This run uses the ASAP7 PDK with modified .lib files. The gates' delay, capacitance and power values were changed, so the results differ from those of the original ASAP7. The other PDK files (.lef, .gds, wire RC) are unchanged.

`src/rtl/car_passage_pkg.sv`:
```
// Shared definitions for the parking-gate passage generator: request kinds,
// sequencer states and the beam pattern of every phase.
package car_passage_pkg;

    localparam logic [1:0] KIND_ENTER    = 2'b00;
    localparam logic [1:0] KIND_EXIT     = 2'b01;
    localparam logic [1:0] KIND_BALK_IN  = 2'b10;
    localparam logic [1:0] KIND_BALK_OUT = 2'b11;

    typedef enum logic [2:0] {
        ST_IDLE = 3'd0,
        ST_P1   = 3'd1,
        ST_P2   = 3'd2,
        ST_P3   = 3'd3,
        ST_GAP  = 3'd4
    } state_t;

    // Returns {sensor_a, sensor_b}; only one beam differs between neighbouring phases.
    function automatic logic [1:0] phase_ab(input logic [1:0] kind, input state_t st);
        logic [1:0] ab;
        ab = 2'b00;
        case (st)
            ST_P1: begin
                case (kind)
                    KIND_ENTER:    ab = 2'b10;
                    KIND_EXIT:     ab = 2'b01;
                    KIND_BALK_IN:  ab = 2'b10;
                    KIND_BALK_OUT: ab = 2'b01;
                    default:       ab = 2'b00;
                endcase
            end
            ST_P2: ab = 2'b11;
            ST_P3: begin
                case (kind)
                    KIND_ENTER:    ab = 2'b01;
                    KIND_EXIT:     ab = 2'b10;
                    KIND_BALK_IN:  ab = 2'b10;
                    KIND_BALK_OUT: ab = 2'b01;
                    default:       ab = 2'b00;
                endcase
            end
            default: ab = 2'b00;
        endcase
        return ab;
    endfunction

endpackage

```
`src/rtl/car_passage_gen_dwell_timer.sv`:
```
// Loadable down-counter timing the dwell of each phase and of the trailing gap.
module passage_dwell_timer #(
    parameter int W = 1
) (
    input  logic         clk,
    input  logic         reset,
    input  logic         i_load,
    input  logic [W-1:0] i_load_val,
    output logic         o_tc
);

    logic [W-1:0] r_cnt;

    // Load on every state change, otherwise count down and rest at zero.
    always_ff @(posedge clk) begin
        if (reset) begin
            r_cnt <= '0;
        end else if (i_load) begin
            r_cnt <= i_load_val;
        end else if (r_cnt != '0) begin
            r_cnt <= r_cnt - W'(1);
        end else begin
            r_cnt <= r_cnt;
        end
    end

    assign o_tc = (r_cnt == '0);

endmodule

```
`src/rtl/car_passage_gen.sv`:
```
// Drives one two-beam passage pattern per accepted request and tallies
// completed enters and exits for a downstream scoreboard.
module car_passage_gen #(
    parameter int PHASE_CYCLES = 1,
    parameter int GAP_CYCLES   = 1,
    parameter int CNT_W        = 3
) (
    input  logic             clk,
    input  logic             reset,
    input  logic             req_valid,
    input  logic [1:0]       req_kind,
    output logic             req_ready,
    output logic             sensor_a,
    output logic             sensor_b,
    output logic             busy,
    output logic             done,
    output logic [1:0]       done_kind,
    output logic [CNT_W-1:0] enter_cnt,
    output logic [CNT_W-1:0] exit_cnt
);
    import car_passage_pkg::*;

    localparam int DWELL_MAX = (PHASE_CYCLES > GAP_CYCLES) ? PHASE_CYCLES : GAP_CYCLES;
    localparam int TW        = $clog2(DWELL_MAX + 1);
    localparam logic [TW-1:0] PHASE_LOAD = TW'(PHASE_CYCLES - 1);
    localparam logic [TW-1:0] GAP_LOAD   = TW'(GAP_CYCLES - 1);

    state_t           r_state;
    state_t           w_state_nxt;
    logic [1:0]       r_kind;
    logic [1:0]       w_kind_nxt;
    logic [1:0]       w_ab_nxt;
    logic             w_accept;
    logic             w_complete;
    logic             w_tc;
    logic             w_load;
    logic [TW-1:0]    w_load_val;
    logic             r_sensor_a;
    logic             r_sensor_b;
    logic             r_busy;
    logic             r_done;
    logic [1:0]       r_done_kind;
    logic [CNT_W-1:0] r_enter_cnt;
    logic [CNT_W-1:0] r_exit_cnt;

    passage_dwell_timer #(
        .W (TW)
    ) u_dwell (
        .clk        (clk),
        .reset      (reset),
        .i_load     (w_load),
        .i_load_val (w_load_val),
        .o_tc       (w_tc)
    );

    // Next-state decode: each phase advances once its dwell has expired.
    always_comb begin
        w_state_nxt = r_state;
        w_accept    = 1'b0;
        w_complete  = 1'b0;
        case (r_state)
            ST_IDLE: begin
                if (req_valid) begin
                    w_accept    = 1'b1;
                    w_state_nxt = ST_P1;
                end else begin
                    w_state_nxt = ST_IDLE;
                end
            end
            ST_P1: w_state_nxt = w_tc ? ST_P2 : ST_P1;
            ST_P2: w_state_nxt = w_tc ? ST_P3 : ST_P2;
            ST_P3: w_state_nxt = w_tc ? ST_GAP : ST_P3;
            ST_GAP: begin
                if (w_tc) begin
                    w_complete  = 1'b1;
                    w_state_nxt = ST_IDLE;
                end else begin
                    w_state_nxt = ST_GAP;
                end
            end
            default: w_state_nxt = ST_IDLE;
        endcase
    end

    // Beam values are looked up for the state being entered so they are registered with it.
    always_comb begin
        w_kind_nxt = w_accept ? req_kind : r_kind;
        w_ab_nxt   = phase_ab(w_kind_nxt, w_state_nxt);
        w_load     = (w_state_nxt != r_state);
        w_load_val = (w_state_nxt == ST_GAP) ? GAP_LOAD : PHASE_LOAD;
    end

    // Sequencer state, latched kind and registered beam outputs.
    always_ff @(posedge clk) begin
        if (reset) begin
            r_state    <= ST_IDLE;
            r_kind     <= KIND_ENTER;
            r_sensor_a <= 1'b0;
            r_sensor_b <= 1'b0;
            r_busy     <= 1'b0;
        end else begin
            r_state    <= w_state_nxt;
            r_kind     <= w_kind_nxt;
            r_sensor_a <= w_ab_nxt[1];
            r_sensor_b <= w_ab_nxt[0];
            r_busy     <= (w_state_nxt != ST_IDLE);
        end
    end

    // Completion pulse and passage tallies; balks leave both tallies alone.
    always_ff @(posedge clk) begin
        if (reset) begin
            r_done      <= 1'b0;
            r_done_kind <= KIND_ENTER;
            r_enter_cnt <= '0;
            r_exit_cnt  <= '0;
        end else begin
            r_done <= w_complete;
            if (w_complete) begin
                r_done_kind <= r_kind;
            end else begin
                r_done_kind <= r_done_kind;
            end
            if (w_complete && (r_kind == KIND_ENTER)) begin
                r_enter_cnt <= r_enter_cnt + CNT_W'(1);
            end else begin
                r_enter_cnt <= r_enter_cnt;
            end
            if (w_complete && (r_kind == KIND_EXIT)) begin
                r_exit_cnt <= r_exit_cnt + CNT_W'(1);
            end else begin
                r_exit_cnt <= r_exit_cnt;
            end
        end
    end

    assign req_ready = (r_state == ST_IDLE) && !reset;
    assign sensor_a  = r_sensor_a;
    assign sensor_b  = r_sensor_b;
    assign busy      = r_busy;
    assign done      = r_done;
    assign done_kind = r_done_kind;
    assign enter_cnt = r_enter_cnt;
    assign exit_cnt  = r_exit_cnt;

endmodule

```
`config.mk`:
```
export PLATFORM = asap7
export DESIGN_NAME = car_passage_gen
export DESIGN_NICKNAME = d
export VERILOG_FILES = /design/src/rtl/car_passage_pkg.sv /design/src/rtl/car_passage_gen_dwell_timer.sv /design/src/rtl/car_passage_gen.sv
export SDC_FILE = /design/constraint.sdc
export NUM_CORES = 1
export LEC_CHECK = 0
export CAP_MARGIN = 20
export CORE_ASPECT_RATIO = 0.8
export CORE_UTILIZATION = 60
export CORNER = TC
export CTS_BUF_LIST = BUFx8_ASAP7_75t_R BUFx16f_ASAP7_75t_R
export CTS_CLUSTER_DIAMETER = 50
export DETAILED_ROUTE_END_ITERATION = 16
export DONT_BUFFER_PORTS = 1
export PLACE_DENSITY = 0.78
export SLEW_MARGIN = 5
export SYNTH_ARGS = -nofsm -noshare
export SYNTH_HDL_FRONTEND = slang
export SYNTH_SLANG_ARGS = --single-unit
export TC_NLDM_LIB_FILES = /design/modified/asap7sc7p5t_AO_RVT_TT_nldm_211120.lib /design/modified/asap7sc7p5t_INVBUF_RVT_TT_nldm_220122.lib /design/modified/asap7sc7p5t_OA_RVT_TT_nldm_211120.lib /design/modified/asap7sc7p5t_SIMPLE_RVT_TT_nldm_211120.lib /design/modified/asap7sc7p5t_SEQ_RVT_TT_nldm_220123.lib
```
`constraint.sdc`:
```
# times in ps, capacitances in fF
create_clock -name clk -period 220 [get_ports clk]
set_clock_uncertainty 10 [all_clocks]
set_input_delay 22 -clock clk [delete_from_list [all_inputs] [get_ports clk]]
set_output_delay 22 -clock clk [all_outputs]
set_load 1 [all_outputs]
```
`asap7_excerpts/config.mk`:
```
# Excerpt of asap7/config.mk
# The design's config.mk overrides what is set with ?=.
export DONT_USE_CELLS          = *x1p*_ASAP7* *xp*_ASAP7*
export DONT_USE_CELLS          += SDF* ICG*
export PLACE_DENSITY ?= 0.60
export MIN_ROUTING_LAYER       ?= M2
export MIN_CLK_ROUTING_LAYER   ?= M4
export MAX_ROUTING_LAYER       ?= M7
```
`asap7_excerpts/tech.lef`:
```
# Excerpt of asap7/lef/asap7_tech_1x_201209.lef
LAYER M1
  TYPE ROUTING ;
  DIRECTION VERTICAL ;
  PITCH 0.036 ;
  WIDTH 0.018 ;
END M1
LAYER M2
  TYPE ROUTING ;
  DIRECTION HORIZONTAL ;
  WIDTH 0.018 ;
  PITCH 0.045 0.036 ;
END M2
LAYER M3
  TYPE ROUTING ;
  DIRECTION VERTICAL ;
  PITCH 0.036 ;
  WIDTH 0.018 ;
END M3
LAYER M4
  TYPE ROUTING ;
  DIRECTION HORIZONTAL ;
  PITCH 0.048 ;
  WIDTH 0.024 ;
END M4
LAYER M5
  TYPE ROUTING ;
  DIRECTION VERTICAL ;
  PITCH 0.048 ;
  WIDTH 0.024 ;
END M5
LAYER M6
  TYPE ROUTING ;
  DIRECTION HORIZONTAL ;
  PITCH 0.064 ;
  WIDTH 0.032 ;
END M6
LAYER M7
  TYPE ROUTING ;
  DIRECTION VERTICAL ;
  PITCH 0.064 ;
  WIDTH 0.032 ;
  TYPE ROUTING ;
  DIRECTION VERTICAL ;
END M7
# Excerpt of asap7/lef/asap7sc7p5t_28_R_1x_220121a.lef
SITE asap7sc7p5t
  CLASS CORE ;
  SIZE 0.054 BY 0.270 ;
END asap7sc7p5t
```
`asap7_excerpts/setRC.tcl`:
```
# Excerpt of asap7/setRC.tcl
# kohm/um and fF/um, for estimates until the routed wires are extracted.
set_layer_rc -layer M2 -resistance 4.62311E-02 -capacitance 1.84542E-01
set_layer_rc -layer M3 -resistance 3.63251E-02 -capacitance 1.53955E-01
set_layer_rc -layer M4 -resistance 2.03083E-02 -capacitance 1.89434E-01
set_layer_rc -layer M5 -resistance 1.93005E-02 -capacitance 1.71593E-01
set_layer_rc -layer M6 -resistance 1.18619E-02 -capacitance 1.76146E-01
set_layer_rc -layer M7 -resistance 1.25311E-02 -capacitance 1.47030E-01
set_wire_rc -signal -resistance 3.23151E-02 -capacitance 1.73323E-01
set_wire_rc -clock -resistance 5.13971E-02 -capacitance 1.44549E-01
```
`asap7_excerpts/modified/cells.lib`:
```
/* modified .lib (not the original values) */
/* Excerpt of the modified library that the flow read. Cells: for some kinds of gate, the type with
   the most total area after synthesis of run 1. Some cells of the worst setup path after layout of
   run 1 are included. Some of that path's arcs have their delay table, with only the index points
   near the path's slews and loads. Of an arc's conditions, only those that set its delay on the
   path are kept. The other tables are samples, cut to their first index points. Units and nominal
   conditions, the same in each file, are given once. Everything else is left out. */
/* /design/modified/asap7sc7p5t_AO_RVT_TT_nldm_211120.lib (modified) */
library (asap7sc7p5t_AO_RVT_TT_nldm_211120) {
  delay_model : table_lookup;
  capacitive_load_unit (1,ff);
  leakage_power_unit : "1pW";
  time_unit : "1ps";
  voltage_unit : "1V";
  nom_voltage : 0.7;
  lu_table_template (delay_template_7x7_x1) {
    variable_1 : input_net_transition;
    variable_2 : total_output_net_capacitance;
  }
  cell (AO21x1_ASAP7_75t_R) {
    area : 0.08748;
    leakage_power () {
      value : 64.3065;
    }
    pin (Y) {
      direction : output;
      function : "(A1 * A2) + (B)";
      timing () {
        related_pin : "A1";
        timing_sense : positive_unate;
        timing_type : combinational;
        cell_rise (delay_template_7x7_x1) {
          index_1 ("5, 10");
          index_2 ("0.72, 1.44");
          values ( \
            "8.91911, 10.6697", \
            "9.51175, 11.2615" \
          );
        }
      }
    }
    pin (A1) {
      direction : input;
      capacitance : 0.411459;
    }
    pin (A2) {
      direction : input;
      capacitance : 0.421815;
    }
    pin (B) {
      direction : input;
      capacitance : 0.422345;
    }
  }
}
/* /design/modified/asap7sc7p5t_INVBUF_RVT_TT_nldm_220122.lib (modified) */
library (asap7sc7p5t_INVBUF_RVT_TT_nldm_211120) {
  lu_table_template (delay_template_7x7_x1) {
    variable_1 : input_net_transition;
    variable_2 : total_output_net_capacitance;
  }
  power_lut_template (power_template_7x7_x1) {
    variable_1 : input_transition_time;
    variable_2 : total_output_net_capacitance;
  }
  cell (BUFx2_ASAP7_75t_R) {
    area : 0.0729;
    leakage_power () {
      value : 94.1339;
    }
    pin (Y) {
      direction : output;
      function : "A";
      timing () {
        related_pin : "A";
        timing_sense : positive_unate;
        timing_type : combinational;
        cell_rise (delay_template_7x7_x1) {
          index_1 ("5, 10, 20");
          index_2 ("1.44, 2.88");
          values ( \
            "8.56955, 10.2474", \
            "9.4691, 11.1116", \
            "11.1038, 12.7575" \
          );
        }
      }
    }
    pin (A) {
      direction : input;
      capacitance : 0.512908;
    }
  }
  cell (INVx1_ASAP7_75t_R) {
    area : 0.04374;
    leakage_power () {
      value : 30.1837;
    }
    pin (Y) {
      direction : output;
      function : "!A";
      timing () {
        related_pin : "A";
        timing_sense : negative_unate;
        timing_type : combinational;
        cell_fall (delay_template_7x7_x1) {
          index_1 ("10, 20, 40, 80");
          index_2 ("2.88, 5.76");
          values ( \
            "9.94066, 16.18", \
            "12.3291, 18.557", \
            "16.4707, 23.4828", \
            "22.2417, 31.5855" \
          );
        }
      }
      internal_power () {
        related_pin : "A";
        rise_power (power_template_7x7_x1) {
          index_1 ("5, 10");
          index_2 ("0.72, 1.44");
          values ( \
            "0.0887505, 0.0910726", \
            "0.084853, 0.0870437" \
          );
        }
      }
    }
    pin (A) {
      direction : input;
      capacitance : 0.632327;
    }
  }
}
/* /design/modified/asap7sc7p5t_OA_RVT_TT_nldm_211120.lib (modified) */
library (asap7sc7p5t_OA_RVT_TT_nldm_211120) {
  lu_table_template (delay_template_7x7_x1) {
    variable_1 : input_net_transition;
    variable_2 : total_output_net_capacitance;
  }
  cell (OA211x2_ASAP7_75t_R) {
    area : 0.11664;
    leakage_power () {
      value : 77.6385;
    }
    pin (Y) {
      direction : output;
      function : "(A1 * B * C) + (A2 * B * C)";
      timing () {
        related_pin : "A1";
        timing_sense : positive_unate;
        timing_type : combinational;
        cell_rise (delay_template_7x7_x1) {
          index_1 ("5, 10, 20");
          index_2 ("1.44, 2.88");
          values ( \
            "14.848, 17.211", \
            "15.6433, 18.0093", \
            "17.3902, 19.7476" \
          );
        }
      }
    }
    pin (A1) {
      direction : input;
      capacitance : 0.419759;
    }
    pin (A2) {
      direction : input;
      capacitance : 0.444541;
    }
    pin (B) {
      direction : input;
      capacitance : 0.338678;
    }
    pin (C) {
      direction : input;
      capacitance : 0.34783;
    }
  }
}
/* /design/modified/asap7sc7p5t_SIMPLE_RVT_TT_nldm_211120.lib (modified) */
library (asap7sc7p5t_SIMPLE_RVT_TT_nldm_211120) {
  lu_table_template (delay_template_7x7_x1) {
    variable_1 : input_net_transition;
    variable_2 : total_output_net_capacitance;
  }
  power_lut_template (power_template_7x7_x1) {
    variable_1 : input_transition_time;
    variable_2 : total_output_net_capacitance;
  }
  cell (AND2x4_ASAP7_75t_R) {
    area : 0.1458;
    pin (Y) {
      direction : output;
      function : "(A * B)";
      timing () {
        related_pin : "B";
        timing_sense : positive_unate;
        timing_type : combinational;
        cell_fall (delay_template_7x7_x1) {
          index_1 ("5, 10");
          index_2 ("2.88, 5.76");
          values ( \
            "13.0045, 15.1572", \
            "14.1667, 16.3431" \
          );
        }
      }
    }
    pin (A) {
      direction : input;
      capacitance : 0.726202;
    }
    pin (B) {
      direction : input;
      capacitance : 0.700356;
    }
  }
  cell (AND4x1_ASAP7_75t_R) {
    area : 0.10206;
    leakage_power () {
      value : 56.198;
    }
    pin (Y) {
      direction : output;
      function : "(A * B * C * D)";
    }
    pin (A) {
      direction : input;
      capacitance : 0.42218;
    }
    pin (B) {
      direction : input;
      capacitance : 0.39229;
    }
    pin (C) {
      direction : input;
      capacitance : 0.390006;
    }
    pin (D) {
      direction : input;
      capacitance : 0.403123;
    }
  }
  cell (NAND2x1_ASAP7_75t_R) {
    area : 0.08748;
    leakage_power () {
      value : 40.1436;
    }
    pin (Y) {
      direction : output;
      function : "(!A) + (!B)";
      timing () {
        related_pin : "A";
        timing_sense : negative_unate;
        timing_type : combinational;
        cell_rise (delay_template_7x7_x1) {
          index_1 ("5, 10, 20");
          index_2 ("0.72, 1.44, 2.88");
          values ( \
            "5.91495, 7.60454, 10.9", \
            "6.89272, 8.63778, 11.9222", \
            "8.9779, 10.6901, 14.0152" \
          );
        }
      }
      internal_power () {
        related_pin : "B";
        rise_power (power_template_7x7_x1) {
          index_1 ("5, 10");
          index_2 ("0.72, 1.44");
          values ( \
            "0.188078, 0.19556", \
            "0.180679, 0.186541" \
          );
        }
      }
    }
    pin (A) {
      direction : input;
      capacitance : 0.712932;
    }
    pin (B) {
      direction : input;
      capacitance : 0.713038;
    }
  }
  cell (NOR2x1_ASAP7_75t_R) {
    area : 0.08748;
    leakage_power () {
      value : 59.9058;
    }
    pin (Y) {
      direction : output;
      function : "(!A * !B)";
      timing () {
        related_pin : "A";
        timing_sense : negative_unate;
        timing_type : combinational;
        cell_rise (delay_template_7x7_x1) {
          index_1 ("5, 10, 20");
          index_2 ("0.72, 1.44");
          values ( \
            "7.69181, 10.017", \
            "8.93795, 11.2815", \
            "10.9165, 13.5242" \
          );
        }
      }
    }
    pin (A) {
      direction : input;
      capacitance : 1.02139;
    }
    pin (B) {
      direction : input;
      capacitance : 1.03752;
    }
  }
  cell (OR3x1_ASAP7_75t_R) {
    area : 0.08748;
    leakage_power () {
      value : 42.4782;
    }
    pin (Y) {
      direction : output;
      function : "(A) + (B) + (C)";
    }
    pin (A) {
      direction : input;
      capacitance : 0.390396;
    }
    pin (B) {
      direction : input;
      capacitance : 0.365021;
    }
    pin (C) {
      direction : input;
      capacitance : 0.36521;
    }
  }
  cell (OR4x1_ASAP7_75t_R) {
    area : 0.10206;
    pin (Y) {
      direction : output;
      function : "(A) + (B) + (C) + (D)";
      timing () {
        related_pin : "D";
        timing_sense : positive_unate;
        timing_type : combinational;
        cell_fall (delay_template_7x7_x1) {
          index_1 ("20, 40");
          index_2 ("1.44, 2.88, 5.76");
          values ( \
            "40.5741, 46.7095, 56.9817", \
            "43.7364, 49.8407, 60.1097" \
          );
        }
      }
    }
    pin (A) {
      direction : input;
      capacitance : 0.393476;
    }
    pin (B) {
      direction : input;
      capacitance : 0.364224;
    }
    pin (C) {
      direction : input;
      capacitance : 0.361533;
    }
    pin (D) {
      direction : input;
      capacitance : 0.374373;
    }
  }
  cell (TIELOx1_ASAP7_75t_R) {
    area : 0.04374;
    leakage_power () {
      value : 0.745015;
    }
    pin (L) {
      direction : output;
      function : "0";
    }
  }
  cell (XNOR2x1_ASAP7_75t_R) {
    area : 0.17496;
    leakage_power () {
      value : 174.261;
    }
    pin (Y) {
      direction : output;
      function : "(A * B) + (!A * !B)";
      timing () {
        related_pin : "B";
        timing_sense : positive_unate;
        timing_type : combinational;
        when : "A";
        cell_fall (delay_template_7x7_x1) {
          index_1 ("10, 20, 40");
          index_2 ("0.72, 1.44, 2.88");
          values ( \
            "11.1221, 12.5261, 15.1122", \
            "13.1637, 14.5699, 17.1491", \
            "16.5276, 17.9598, 20.5919" \
          );
        }
      }
    }
    pin (A) {
      direction : input;
      capacitance : 1.398;
    }
    pin (B) {
      direction : input;
      capacitance : 1.39504;
    }
  }
}
/* /design/modified/asap7sc7p5t_SEQ_RVT_TT_nldm_220123.lib (modified) */
library (asap7sc7p5t_SEQ_RVT_TT_nldm_220123) {
  lu_table_template (delay_template_7x7) {
    variable_1 : input_net_transition;
    variable_2 : total_output_net_capacitance;
  }
  power_lut_template (passive_power_template_7x1) {
    variable_1 : input_transition_time;
  }
  cell (DFFHQNx1_ASAP7_75t_R) {
    area : 0.2916;
    leakage_power () {
      value : 119.463;
    }
    pin (QN) {
      direction : output;
      function : "IQN";
      timing () {
        related_pin : "CLK";
        timing_sense : non_unate;
        timing_type : rising_edge;
        cell_rise (delay_template_7x7) {
          index_1 ("5, 10");
          index_2 ("2.88, 5.76, 11.52");
          values ( \
            "34.0261, 41.6114, 55.0832", \
            "35.0138, 42.5982, 56.07" \
          );
        }
      }
    }
    pin (CLK) {
      direction : input;
      capacitance : 0.474736;
      internal_power () {
        when : "(!D * !QN)";
        fall_power (passive_power_template_7x1) {
          index_1 ("5, 10");
          values ( \
            "0.516453, 0.513365" \
          );
        }
      }
    }
    pin (D) {
      direction : input;
      capacitance : 0.558822;
    }
    ff (IQN,IQNN) {
      clocked_on : "CLK";
      next_state : "!D";
    }
  }
}
```
# results with the modified .lib
* Use of the excerpt's cells after synthesis of run 1 *
instances and area
  cell type                     count  total area (um^2)
  DFFHQNx1                      18     5.249
  INVx1                         19     0.831
  NAND2x1                       8      0.700
  NOR2x1                        7      0.612
  OR3x1                         7      0.612
  BUFx2                         8      0.583
  OA211x2                       5      0.583
  AND4x1                        5      0.510
  AO21x1                        5      0.437
  OR4x1                         3      0.306
  XNOR2x1                       1      0.175
  AND2x4                        1      0.146
  TIELOx1                       1      0.044
  types not in the excerpt (9)  18     1.983
  total                         106    12.772

* Slew, load and delay along the final worst setup path of run 1 *
Extracted parasitics: loads include the wires, and delays are computed at the effective capacitance, not at the whole load.

launch
  path kind = register to register
  clock arrival at the launching flip-flop = 21.6 ps

arc by arc
  cell type  pins       edges         input wire delay (ps)  input transition (ps)  output load (fF)  cell delay (ps)
  DFFHQNx1   CLK -> QN  rise -> rise  0.0                    7.5                    4.12              37.7
  INVx1      A -> Y     rise -> fall  0.2                    27.9                   3.54              15.4
  OR4x1      A -> Y     fall -> fall  0.2                    20.2                   2.54              40.8
  OR4x1      D -> Y     fall -> fall  0.4                    25.5                   2.25              44.8
  XNOR2x1    B -> Y     fall -> fall  0.1                    23.5                   0.75              13.8
  AND2x4     B -> Y     fall -> fall  0.1                    7.3                    0.60              11.8

end of the path
  data arrival time = 186.8 ps
  required time = 228.8 ps
  setup slack = 42.0 ps

# results with the modified .lib
==> results of run 1 <==
==> logic make-up (layout without fill, tap and decap cells) <==
group | count (synthesis) | in the layout | share of synthesized area (%)
buf+inv | 27 | 22 | 11.1
flops | 18 | 18 | 41.1
other cells | 1 | 1 | 0.342
xor+xnor | 2 | 2 | 2.63
compound gates | 18 | 18 | 15.6
simple gates | 40 | 40 | 29.2
==> tightest hold or removal path: stages <==
cell and delay [ps]:
AO21x1 10, AO21x1 9, AOI22x1 4
==> routing by layer <==
| metal | vias up | wire [µm] | GRT usage [%] |
|---|---|---|---|
| M1 | 330 | - | - |
| M4 | 8 | 21 | 3.95 |
| M5 | 0 | 8 | 1.96 |
| M2 | 386 | 72 | 11.5 |
| M7 | - | 0 | 0 |
| M6 | 0 | 0 | 0 |
| M3 | 37 | 81 | 10.4 |
==> cells in the mapped netlist <==
library cell / n
NAND2x2: 1
OA211x2: 5
AND2x4: 1
TIELOx1: 1
DFFHQNx1: 18
XNOR2x1: 1
AOI21x1: 1
AO21x1: 5
AND4x1: 5
OA21x2: 3
AOI211x1: 1
NAND2x1: 8
AOI22x1: 1
OAI21x1: 2
AND2x2: 4
OR3x1: 7
OR4x1: 3
BUFx2: 8
NOR2x1: 7
XNOR2x2: 1
INVx1: 19
AND3x1: 4
==> report_power, final <==
| part | internal (mW) | switching, mW | leakage, nW |
|---|---|---|---|
| combinational | 0.0113 | 0.0143 | 3.68 |
| sequential | 0.0948 | 0.00454 | 2.08 |
| clock | 0.0457 | 0.0283 | 0.494 |
| total | 0.152 | 0.0471 | 6.26 |
==> state kept, by name, indices dropped and copies added, names as in the netlist <==
register,count
r_state,3
r_kind,2
sensor_b,1
u_dwell.r_cnt,1
done_kind,2
busy,1
exit_cnt,3
sensor_a,1
done,1
enter_cnt,3
==> layout make-up <==
type | instances | area (µm²)
Inverter | 19 | 0.831
Tap cell | 28 | 0.816
Clock buffer | 3 | 0.525
Sequential cell | 18 | 5.25
Fill cell | 101 | 5.86
Multi-Input combinational cell | 60 | 6.07
Tie cell | 1 | 0.0437
==> worst max-delay path by stage <==
stage / endpoint / slack [ps] / cells after the start
2_1_floorplan: exit_cnt[2] / 53 / 5
3_5_place_dp: exit_cnt[2] / 44 / 5
6_report: exit_cnt[2] / 42 / 5
4_1_cts: exit_cnt[2] / 43 / 5
5_1_grt: exit_cnt[2] / 38 / 5
3_3_place_gp: exit_cnt[2] / 47 / 5
==> key figures, run 1 <==
Outcome
  – Outcome: finished, final reports clean

Clock network
  – CTS Buf Count: 3
  – Clk pin slew, worst setup/hold paths: 7 ps
  – Clk root buf: BUFx8
  – Max Buffers Root-to-Sink: 2
  – Cts repair resizes: 0
  – CTS sink count: 18
  – Worst skew pair latency: between 20 and 25 ps
  – CTS tree: built
  – Max H-tree Level: 1
  – Cts hold-fix bufs: 0
  – # Post-CTS Setup Buffers: 0

Setup path
  – Reg2reg path depth: 5
  – CP Max Fanout: 7
  – CP dominant cell by count: OR4x1
  – Crit path DAT: 187 ps
  – CP top delay family: simple AND/OR/NAND/NOR gates
  – Crit-path max cell delay: 45 ps
  – Flop-to-flop setup slack: 42 ps
  – Slowest CP cell: OR4x1
  – Worst Path Buf+Inv: 1
  – Reg2reg end: exit_cnt[2]
  – Worst R2R Start: u_dwell.r_cnt
  – Req. time, crit path: 229 ps
  – Crit-path cells: INVx1 > OR4x1 > OR4x1 > XNOR2x1 > AND2x4
  – Worst Setup Start Kind: flop
  – CP startpoint: u_dwell.r_cnt
  – Critical path type: reg2reg
  – Critical path capture point type: flop

Route
  – DRT iter0 DRCs: 15
  – DR WL/cell: between 1 and 1.5 µm
  – Routed Antenna Nets: 0
  – Via density: 5.90
  – DRC errors left: 0
  – Drt first pass iters: 3
  – Via count: ~760
  – WL final: 185 µm

Logic synthesis
  – Top cells by area, synth: DFFHQNx1 41%, INVx1 6.5%, NAND2x1 5.5%
  – Yosys top cell by area: DFFHQNx1
  – Share of the synthesized area in the top cell type: between 40% and 50%
  – Mapped Cells: between 100 and 150
  – Register area share after synthesis: 41.1%
  – Syn_nets: 111
  – Synth Register Bits: 18
  – Post-synthesis cell area: 12.8 µm²
  – Unique masters post-synth: 22
  – Synth Warn #: 1
  – Mean Syn Cell Area: 0.120 µm²

Worst hold path
  – Hold Path Class: in2reg
  – Hold depth: 3
  – HP Start: req_kind[0]
  – Hold path endpoint: sensor_a

Place
  – Port bufs: 0
  – DP Worst Slack: between 40 and 50 ps
  – HPWL Detailed: 149 µm
  – # placed instances: 126
  – Final GP Congestion: about 0.50
  – Placed inst area: approximately 13 µm²

Finish
  – Finished Layout Cells: 129
  – Antenna cell count: 0
  – Most frequent cells in the layout: 19 x INVx1, 18 x DFFHQNx1, 8 x NAND2x1
  – Synthesis-to-layout area growth: 5.94%
  – Util after Layout: 69.8%
  – Most common cell after layout, fill and taps aside: INVx1
  – Share of layout cells above drive strength 1: 17.8%
  – Nets: 108
  – Cell area after layout: ~14 µm²

Power
  – Power Total: 0.199 mW
  – Max IR drop VDD: roughly 6.5 mV
  – Pwr Density: roughly 15000 nW/µm²
  – Pleak: 6.26 nW

GRT
  – Largest net degree at the start of global routing: 15
  – Global Route Usage Sum: 5.64%
  – First-pass GRT wire length: between 300 and 400 µm
  – Vias in the first global route: 726
  – Grt ovf: 0

Timing
  – Total negative slack: 0 ps
  – Final Setup Violations: 0
  – Tcrit/Tclk final: 80.9%
  – Max-slew headroom: 82.3%
  – Final Max Tran Viols: 0
  – Worst-margin pin slew: roughly 57 ps
  – Final hold slack: 7.54 ps
  – Fin worst setup slack: 42.0 ps
  – RSZ-0062 raised after global routing: false
  – Minimum clock period: around 180 ps
  – Hold Violations, Final: 0
  – Maximum clock frequency: 5.62 GHz

Die
  – Top Ports: 18
  – Die Footprint: between 40 and 50 µm²
  – Core area: 19.4 µm²
  – DIE WIDTH: 7.16 µm
  – Num rows: 14
  – Die Y-Extent: 6.13 µm
  – Starting Density: 65.9%

Job
  – Max cap viols: 0
No activity file was read; power rests on OpenSTA's default activity.
==> inputs of run 2 (changes only) <==
clock period = 180 ps   (was 220 ps; I/O delays follow)
# results with the modified .lib
==> run 2 against run 1 <==
Against the previous run:
- critical path depth is the same
- critical path type unchanged
- largest cell class unchanged
- core utilization grew 3.6 points
- hold slack lost 4.2 ps
- sequential power grew 20%
==> key figures, run 2 (synthesis results as in run 1) <==
Setup path
  – Reg2reg end: exit_cnt[2] (unchanged)
  – CP Max Fanout: 6 (was 7)
  – Slowest CP cell: OR4x1 (unchanged)
  – Worst Setup Start Kind: flop (unchanged)
  – Critical path capture point type: flop (unchanged)
  – CP dominant cell by count: OR4x1 (unchanged)
  – Worst R2R Start: u_dwell.r_cnt (unchanged)
  – Critical path type: reg2reg (unchanged)
  – Crit path DAT: 177 ps (was 187 ps)
  – Req. time, crit path: 189 ps (was 229 ps)
  – Worst Path Buf+Inv: 1 (unchanged)
  – Reg2reg path depth: 5 (unchanged)
  – Crit-path cells: INVx1 > OR4x1 > OR4x1 > XNOR2x1 > AND2x4 (unchanged)
  – CP top delay family: simple AND/OR/NAND/NOR gates (unchanged)
  – Flop-to-flop setup slack: 12 ps (was 42 ps)
  – Critical path depth: 5 (unchanged)
  – Crit-path max cell delay: 46 ps (was 45 ps)

Route
  – WL final: 197 µm (was 185 µm)
  – DR WL/cell: 1.45 µm (was 1.43 µm)
  – Drt first pass iters: 2 (was 3)
  – DRT iter0 DRCs: 5 (was 15)
  – Via density: 5.93 (was 5.90)
  – Routed Antenna Nets: 0 (unchanged)
  – Via count: 806 (was 761)
  – DRC errors left: 0 (unchanged)

Finish
  – Synthesis-to-layout area growth: 11.4% (was 5.94%)
  – Most common cell after layout, fill and taps aside: INVx1 (unchanged)
  – Finished Layout Cells: 136 (was 129)
  – Util after Layout: 73.4% (was 69.8%)
  – Most frequent cells in the layout: 19 x INVx1, 18 x DFFHQNx1, 8 x NAND2x1 (unchanged)
  – Antenna cell count: 0 (unchanged)
  – Nets: 114 (was 108)
  – Multi-input logic area: 6.07 µm² (unchanged)
  – Share of layout cells above drive strength 1: 23.1% (was 17.8%)
  – Cell area after layout: 14.2 µm² (was 13.5 µm²)
  – Fillers: 99 (was 101)
  – Storage element area: 5.25 µm² (unchanged)

Worst hold path
  – Hold Path Class: in2reg (unchanged)
  – Hold depth: 3 (unchanged)
  – Hold path endpoint: sensor_a (unchanged)
  – HP Start: req_kind[0] (unchanged)

Power
  – Sequential share of power: 44.5% (was 49.9%)
  – Clock Power Share: 41.5% (was 37.2%)
  – Pleak: 6.99 nW (was 6.26 nW)
  – Pwr Density: 18800 nW/µm² (was 14700 nW/µm²)
  – Net Sw Frac: 22.7% (was 23.7%)
  – Switch Pwr: 0.0610 mW (was 0.0471 mW)
  – Pint: 0.207 mW (was 0.152 mW)
  – Max IR drop VDD: 9.53 mV (was 6.51 mV)
  – Logic pwr share: 14.0% (was 12.9%)

Timing
  – RSZ-0062 raised after global routing: false (unchanged)
  – Total negative slack: 0 ps (unchanged)
  – Tcrit/Tclk final: 93.1% (was 80.9%)
  – Max-slew headroom: 90.1% (was 82.3%)
  – Worst-margin pin slew: 31.8 ps (was 56.7 ps)
  – Final Max Tran Viols: 0 (unchanged)
  – Maximum clock frequency: 5.97 GHz (was 5.62 GHz)
  – Final Setup Violations: 0 (unchanged)
  – Hold Violations, Final: 0 (unchanged)
  – Minimum clock period: 168 ps (was 178 ps)

Clock network
  – Max Buffers Root-to-Sink: 2 (unchanged)
  – Cts repair resizes: 0 (unchanged)
  – CTS Buf Count: 3 (unchanged)
  – CTS tree: built (unchanged)
  – CTS sink count: 18 (unchanged)
  – Worst skew pair latency: 21 ps (was 22 ps)
  – Clk pin slew, worst setup/hold paths: 7 ps (about the same)
  – Clk root buf: BUFx8 (unchanged)
  – Cts hold-fix bufs: 0 (unchanged)
  – Max H-tree Level: 1 (unchanged)
  – # Post-CTS Setup Buffers: 0 (unchanged)

Place
  – # placed instances: 132 (was 126)
  – Placed inst area: 13.5 µm² (was 13.0 µm²)
  – Port bufs: 0 (unchanged)
  – HPWL Detailed: 155 µm (was 149 µm)
  – Final GP Congestion: 0.500 (was 0.503)

Die
  – Core area: 19.4 µm² (unchanged)
  – Starting Density: 65.9% (unchanged)
  – Top Ports: 18 (unchanged)
  – Die Footprint: 43.8 µm² (unchanged)
  – Die Y-Extent: 6.13 µm (unchanged)
  – DIE WIDTH: 7.16 µm (unchanged)
  – Num rows: 14 (unchanged)

GRT
  – Grt ovf: 0 (unchanged)
  – Vias in the first global route: 743 (was 726)
  – Largest net degree at the start of global routing: 15 (unchanged)
  – First-pass GRT wire length: 324 µm (was 307 µm)
  – Global Route Usage Sum: 6.07% (was 5.64%)

Job
  – Max cap viols: 0 (unchanged)

Outcome
  – Outcome: finished, final reports clean (unchanged)
run 2: cell count changes in the layout (fill, tap and decap cells not counted):
cell / change
BUFx3: +6
BUFx8: +1
run 2: how the worst max path moves through the flow:
| stage | end | start |
|---|---|---|
| 3_5_place_dp | exit_cnt[2] | r_state[1] |
| 5_1_grt | exit_cnt[2] | u_dwell.r_cnt |
| 4_1_cts | exit_cnt[2] | r_state[1] |
| 3_3_place_gp | exit_cnt[2] | r_state[1] |
| 2_1_floorplan | exit_cnt[2] | r_state[1] |
| 6_report | exit_cnt[2] | u_dwell.r_cnt |
run 2: power by group through the flow:
stage	clock network, mW	registers, mW	logic, mW
2_1_floorplan	0	0.122	0.0302
3_3_place_gp	0	0.121	0.0370
3_5_place_dp	0	0.121	0.0374
4_1_cts	0.112	0.119	0.0375
5_1_grt	0.116	0.120	0.0397
6_report	0.111	0.119	0.0374
run 2: final cells by class:
type | instances | area share, %
clock buffers | 4 | 4.92
inverters | 19 | 5.84
multi-input cells | 60 | 42.6
flip-flops and latches | 18 | 36.9
well taps | 28 | 5.74
tie cells | 1 | 0.307
repair buffers | 6 | 3.69
run 2: tightest hold or removal path: stages:
cell and delay, ps:
AO21x1 10, AO21x1 9, AOI22x1 4
run 2: metrics by stage:
stage	setup WS, ps	total power [mW]	hold WS (ps)
3_5_place_dp	15.9	0.158	18.8
2_1_floorplan	12.7	0.153	16.9
5_1_grt	7.77	0.276	4.15
6_report	12.5	0.268	3.38
4_1_cts	12.7	0.269	3.71
3_3_place_gp	18.3	0.158	18.6
run 2: per-layer routing:
layer / up-vias / wire length [µm] / global-route usage (%) / part of all wire (%)
M7: - / 0 / 0 / 0
M6: 0 / 0 / 0 / 0
M5: 0 / 7 / 1.86 / 3.6
M4: 8 / 27 / 4.44 / 14
M3: 55 / 88 / 11.3 / 45
M2: 401 / 72 / 12.4 / 37
M1: 342 / - / - / -
==> inputs of run 3 (changes only) <==
CORE_ASPECT_RATIO = 1.1   (was 0.8)
# results with the modified .lib
==> run 3 against run 2 <==
Against the previous run:
- total power decreased by 7.6%
- sequential cell count unchanged
- clock power decreased by 18%
- global-route usage about the same
- largest power group unchanged
==> key figures, run 3 (synthesis results as in run 1) <==
Route
  – Via count: 794 (was 806)
  – Drt first pass iters: 2 (unchanged)
  – Routed Antenna Nets: 0 (unchanged)
  – DRC errors left: 0 (unchanged)
  – DR WL/cell: 1.35 µm (was 1.45 µm)
  – M2 Wirelength: 66 µm (was 72 µm)
  – Via density: 5.63 (was 5.93)
  – DRT iter0 DRCs: 6 (was 5)
  – WL final: 190 µm (was 197 µm)
  – M3 wire length: 88 µm (unchanged)
  – M4 WL: 23 µm (was 27 µm)

Clock network
  – CTS Buf Count: 3 (unchanged)
  – # Post-CTS Setup Buffers: 0 (unchanged)
  – CTS tree: built (unchanged)
  – Max Buffers Root-to-Sink: 2 (unchanged)
  – Clk pin slew, worst setup/hold paths: 7 ps (about the same)
  – Cts repair resizes: 0 (unchanged)
  – Clk root buf: BUFx8 (unchanged)
  – Worst skew pair latency: 22 ps (was 21 ps)
  – Max H-tree Level: 1 (unchanged)
  – Cts hold-fix bufs: 0 (unchanged)
  – CTS sink count: 18 (unchanged)

Die
  – Top Ports: 18 (unchanged)
  – DIE WIDTH: 6.40 µm (was 7.16 µm)
  – Starting Density: 64.4% (was 65.9%)
  – Die Footprint: 43.8 µm² (about the same)
  – Core area: 19.8 µm² (was 19.4 µm²)
  – Num rows: 17 (was 14)
  – Die Y-Extent: 6.84 µm (was 6.13 µm)

Power
  – Pwr Density: 17400 nW/µm² (was 18800 nW/µm²)
  – Max IR drop VDD: 7.50 mV (was 9.53 mV)
  – Pleak: 6.82 nW (was 6.99 nW)

Place
  – HPWL Detailed: 155 µm (unchanged)
  – Final GP Congestion: 0.491 (was 0.500)
  – DP Worst Slack: 17.3 ps (was 15.9 ps)
  – Port bufs: 0 (unchanged)

Finish
  – Most common cell after layout, fill and taps aside: INVx1 (unchanged)
  – Multi-input logic area: 6.07 µm² (unchanged)
  – Nets: 114 (unchanged)
  – Most frequent cells in the layout: 19 x INVx1, 18 x DFFHQNx1, 8 x NAND2x1 (unchanged)
  – Fillers: 103 (was 99)
  – Storage element area: 5.25 µm² (unchanged)
  – Share of layout cells above drive strength 1: 22.4% (was 23.1%)
  – Antenna cell count: 0 (unchanged)
  – Synthesis-to-layout area growth: 11.4% (unchanged)

Timing
  – Maximum clock frequency: 6.07 GHz (was 5.97 GHz)
  – Minimum clock period: 165 ps (was 168 ps)
  – Worst-margin pin slew: 31.7 ps (was 31.8 ps)
  – RSZ-0062 raised after global routing: false (unchanged)
  – Final Max Tran Viols: 0 (unchanged)
  – Total negative slack: 0 ps (unchanged)
  – Max-slew headroom: 90.1% (about the same)
  – Hold Violations, Final: 0 (unchanged)
  – Fin worst setup slack: 15.3 ps (was 12.5 ps)
  – Tcrit/Tclk final: 91.5% (was 93.1%)
  – Final Setup Violations: 0 (unchanged)

Setup path
  – CP dominant cell by count: OR4x1 (unchanged)
  – CP top delay family: simple AND/OR/NAND/NOR gates (unchanged)
  – Crit-path cells: INVx1 > OR4x1 > OR4x1 > XNOR2x1 > AND2x4 (unchanged)
  – Slowest CP cell: OR4x1 (unchanged)
  – Worst Setup Start Kind: flop (unchanged)
  – CP Max Fanout: 6 (unchanged)
  – Crit path DAT: 174 ps (was 177 ps)
  – Critical path capture point type: flop (unchanged)
  – Critical path type: reg2reg (unchanged)
  – Worst Path Buf+Inv: 1 (unchanged)
  – Crit-path max cell delay: 45 ps (was 46 ps)
  – Req. time, crit path: 189 ps (about the same)

GRT
  – Largest net degree at the start of global routing: 15 (unchanged)
  – Vias in the first global route: 781 (was 743)
  – Global Route Usage Sum: 6.07% (about the same)
  – First-pass GRT wire length: 324 µm (unchanged)
  – Grt ovf: 0 (unchanged)

Job
  – Max cap viols: 0 (unchanged)

Outcome
  – Outcome: finished, final reports clean (unchanged)

Worst hold path
  – Hold Path Class: in2reg (unchanged)
## run 3: layout make-up
cell class / instances / area share [%]
Timing Repair Buffer: 6 / 3.69
Multi-Input combinational cell: 60 / 42.6
Tie cell: 1 / 0.307
Sequential cell: 18 / 36.9
Tap cell: 34 / 6.97
Inverter: 19 / 5.84
Clock buffer: 3 / 3.69
## run 3: through the flow
| stage | hold WS [ps] | area [µm²] | std cells | total power [mW] | utilization, % |
|---|---|---|---|---|---|
| detailed placement | 18.9 | 13.7 | 138 | 0.159 | 69.1 |
| global placement | 18.8 | 13.7 | 138 | 0.158 | 69.1 |
| CTS | 3.33 | 14.2 | 141 | 0.250 | 71.8 |
| floorplan | 16.9 | 12.8 | 106 | 0.153 | - |
| finish | 3.56 | 14.2 | 141 | 0.248 | 71.8 |
| global route | 3.43 | 14.2 | 141 | 0.255 | 71.8 |
## run 3: tightest hold or removal path: stages
cell	delay (ps)
INVx1	2
BUFx3	11
OA21x2	9
## run 3: final timing paths
check	start	endpoint	slack, ps	cells after the start
setup / recovery	u_dwell.r_cnt	exit_cnt[2]	15	5
hold / removal	reset	sensor_b	4	3
setup reg to reg	u_dwell.r_cnt	exit_cnt[2]	15	5
hold reg to reg	exit_cnt[1]	exit_cnt[1]	19	1
## run 3: report_power, final
part           total (mW)  internal [mW]  switching, mW
clock              0.0910         0.0559         0.0351
combinational      0.0375         0.0172         0.0204
sequential          0.119          0.116        0.00347
total               0.248          0.189         0.0589
## run 3: layer usage
layer	global-route usage [%]	vias up	part of all wire, %
M1	-	341	-
M2	11.4	399	35
M3	11.8	41	46
M4	3.34	13	12
M5	3.46	0	5.3
M6	0	0	0
M7	0	-	0
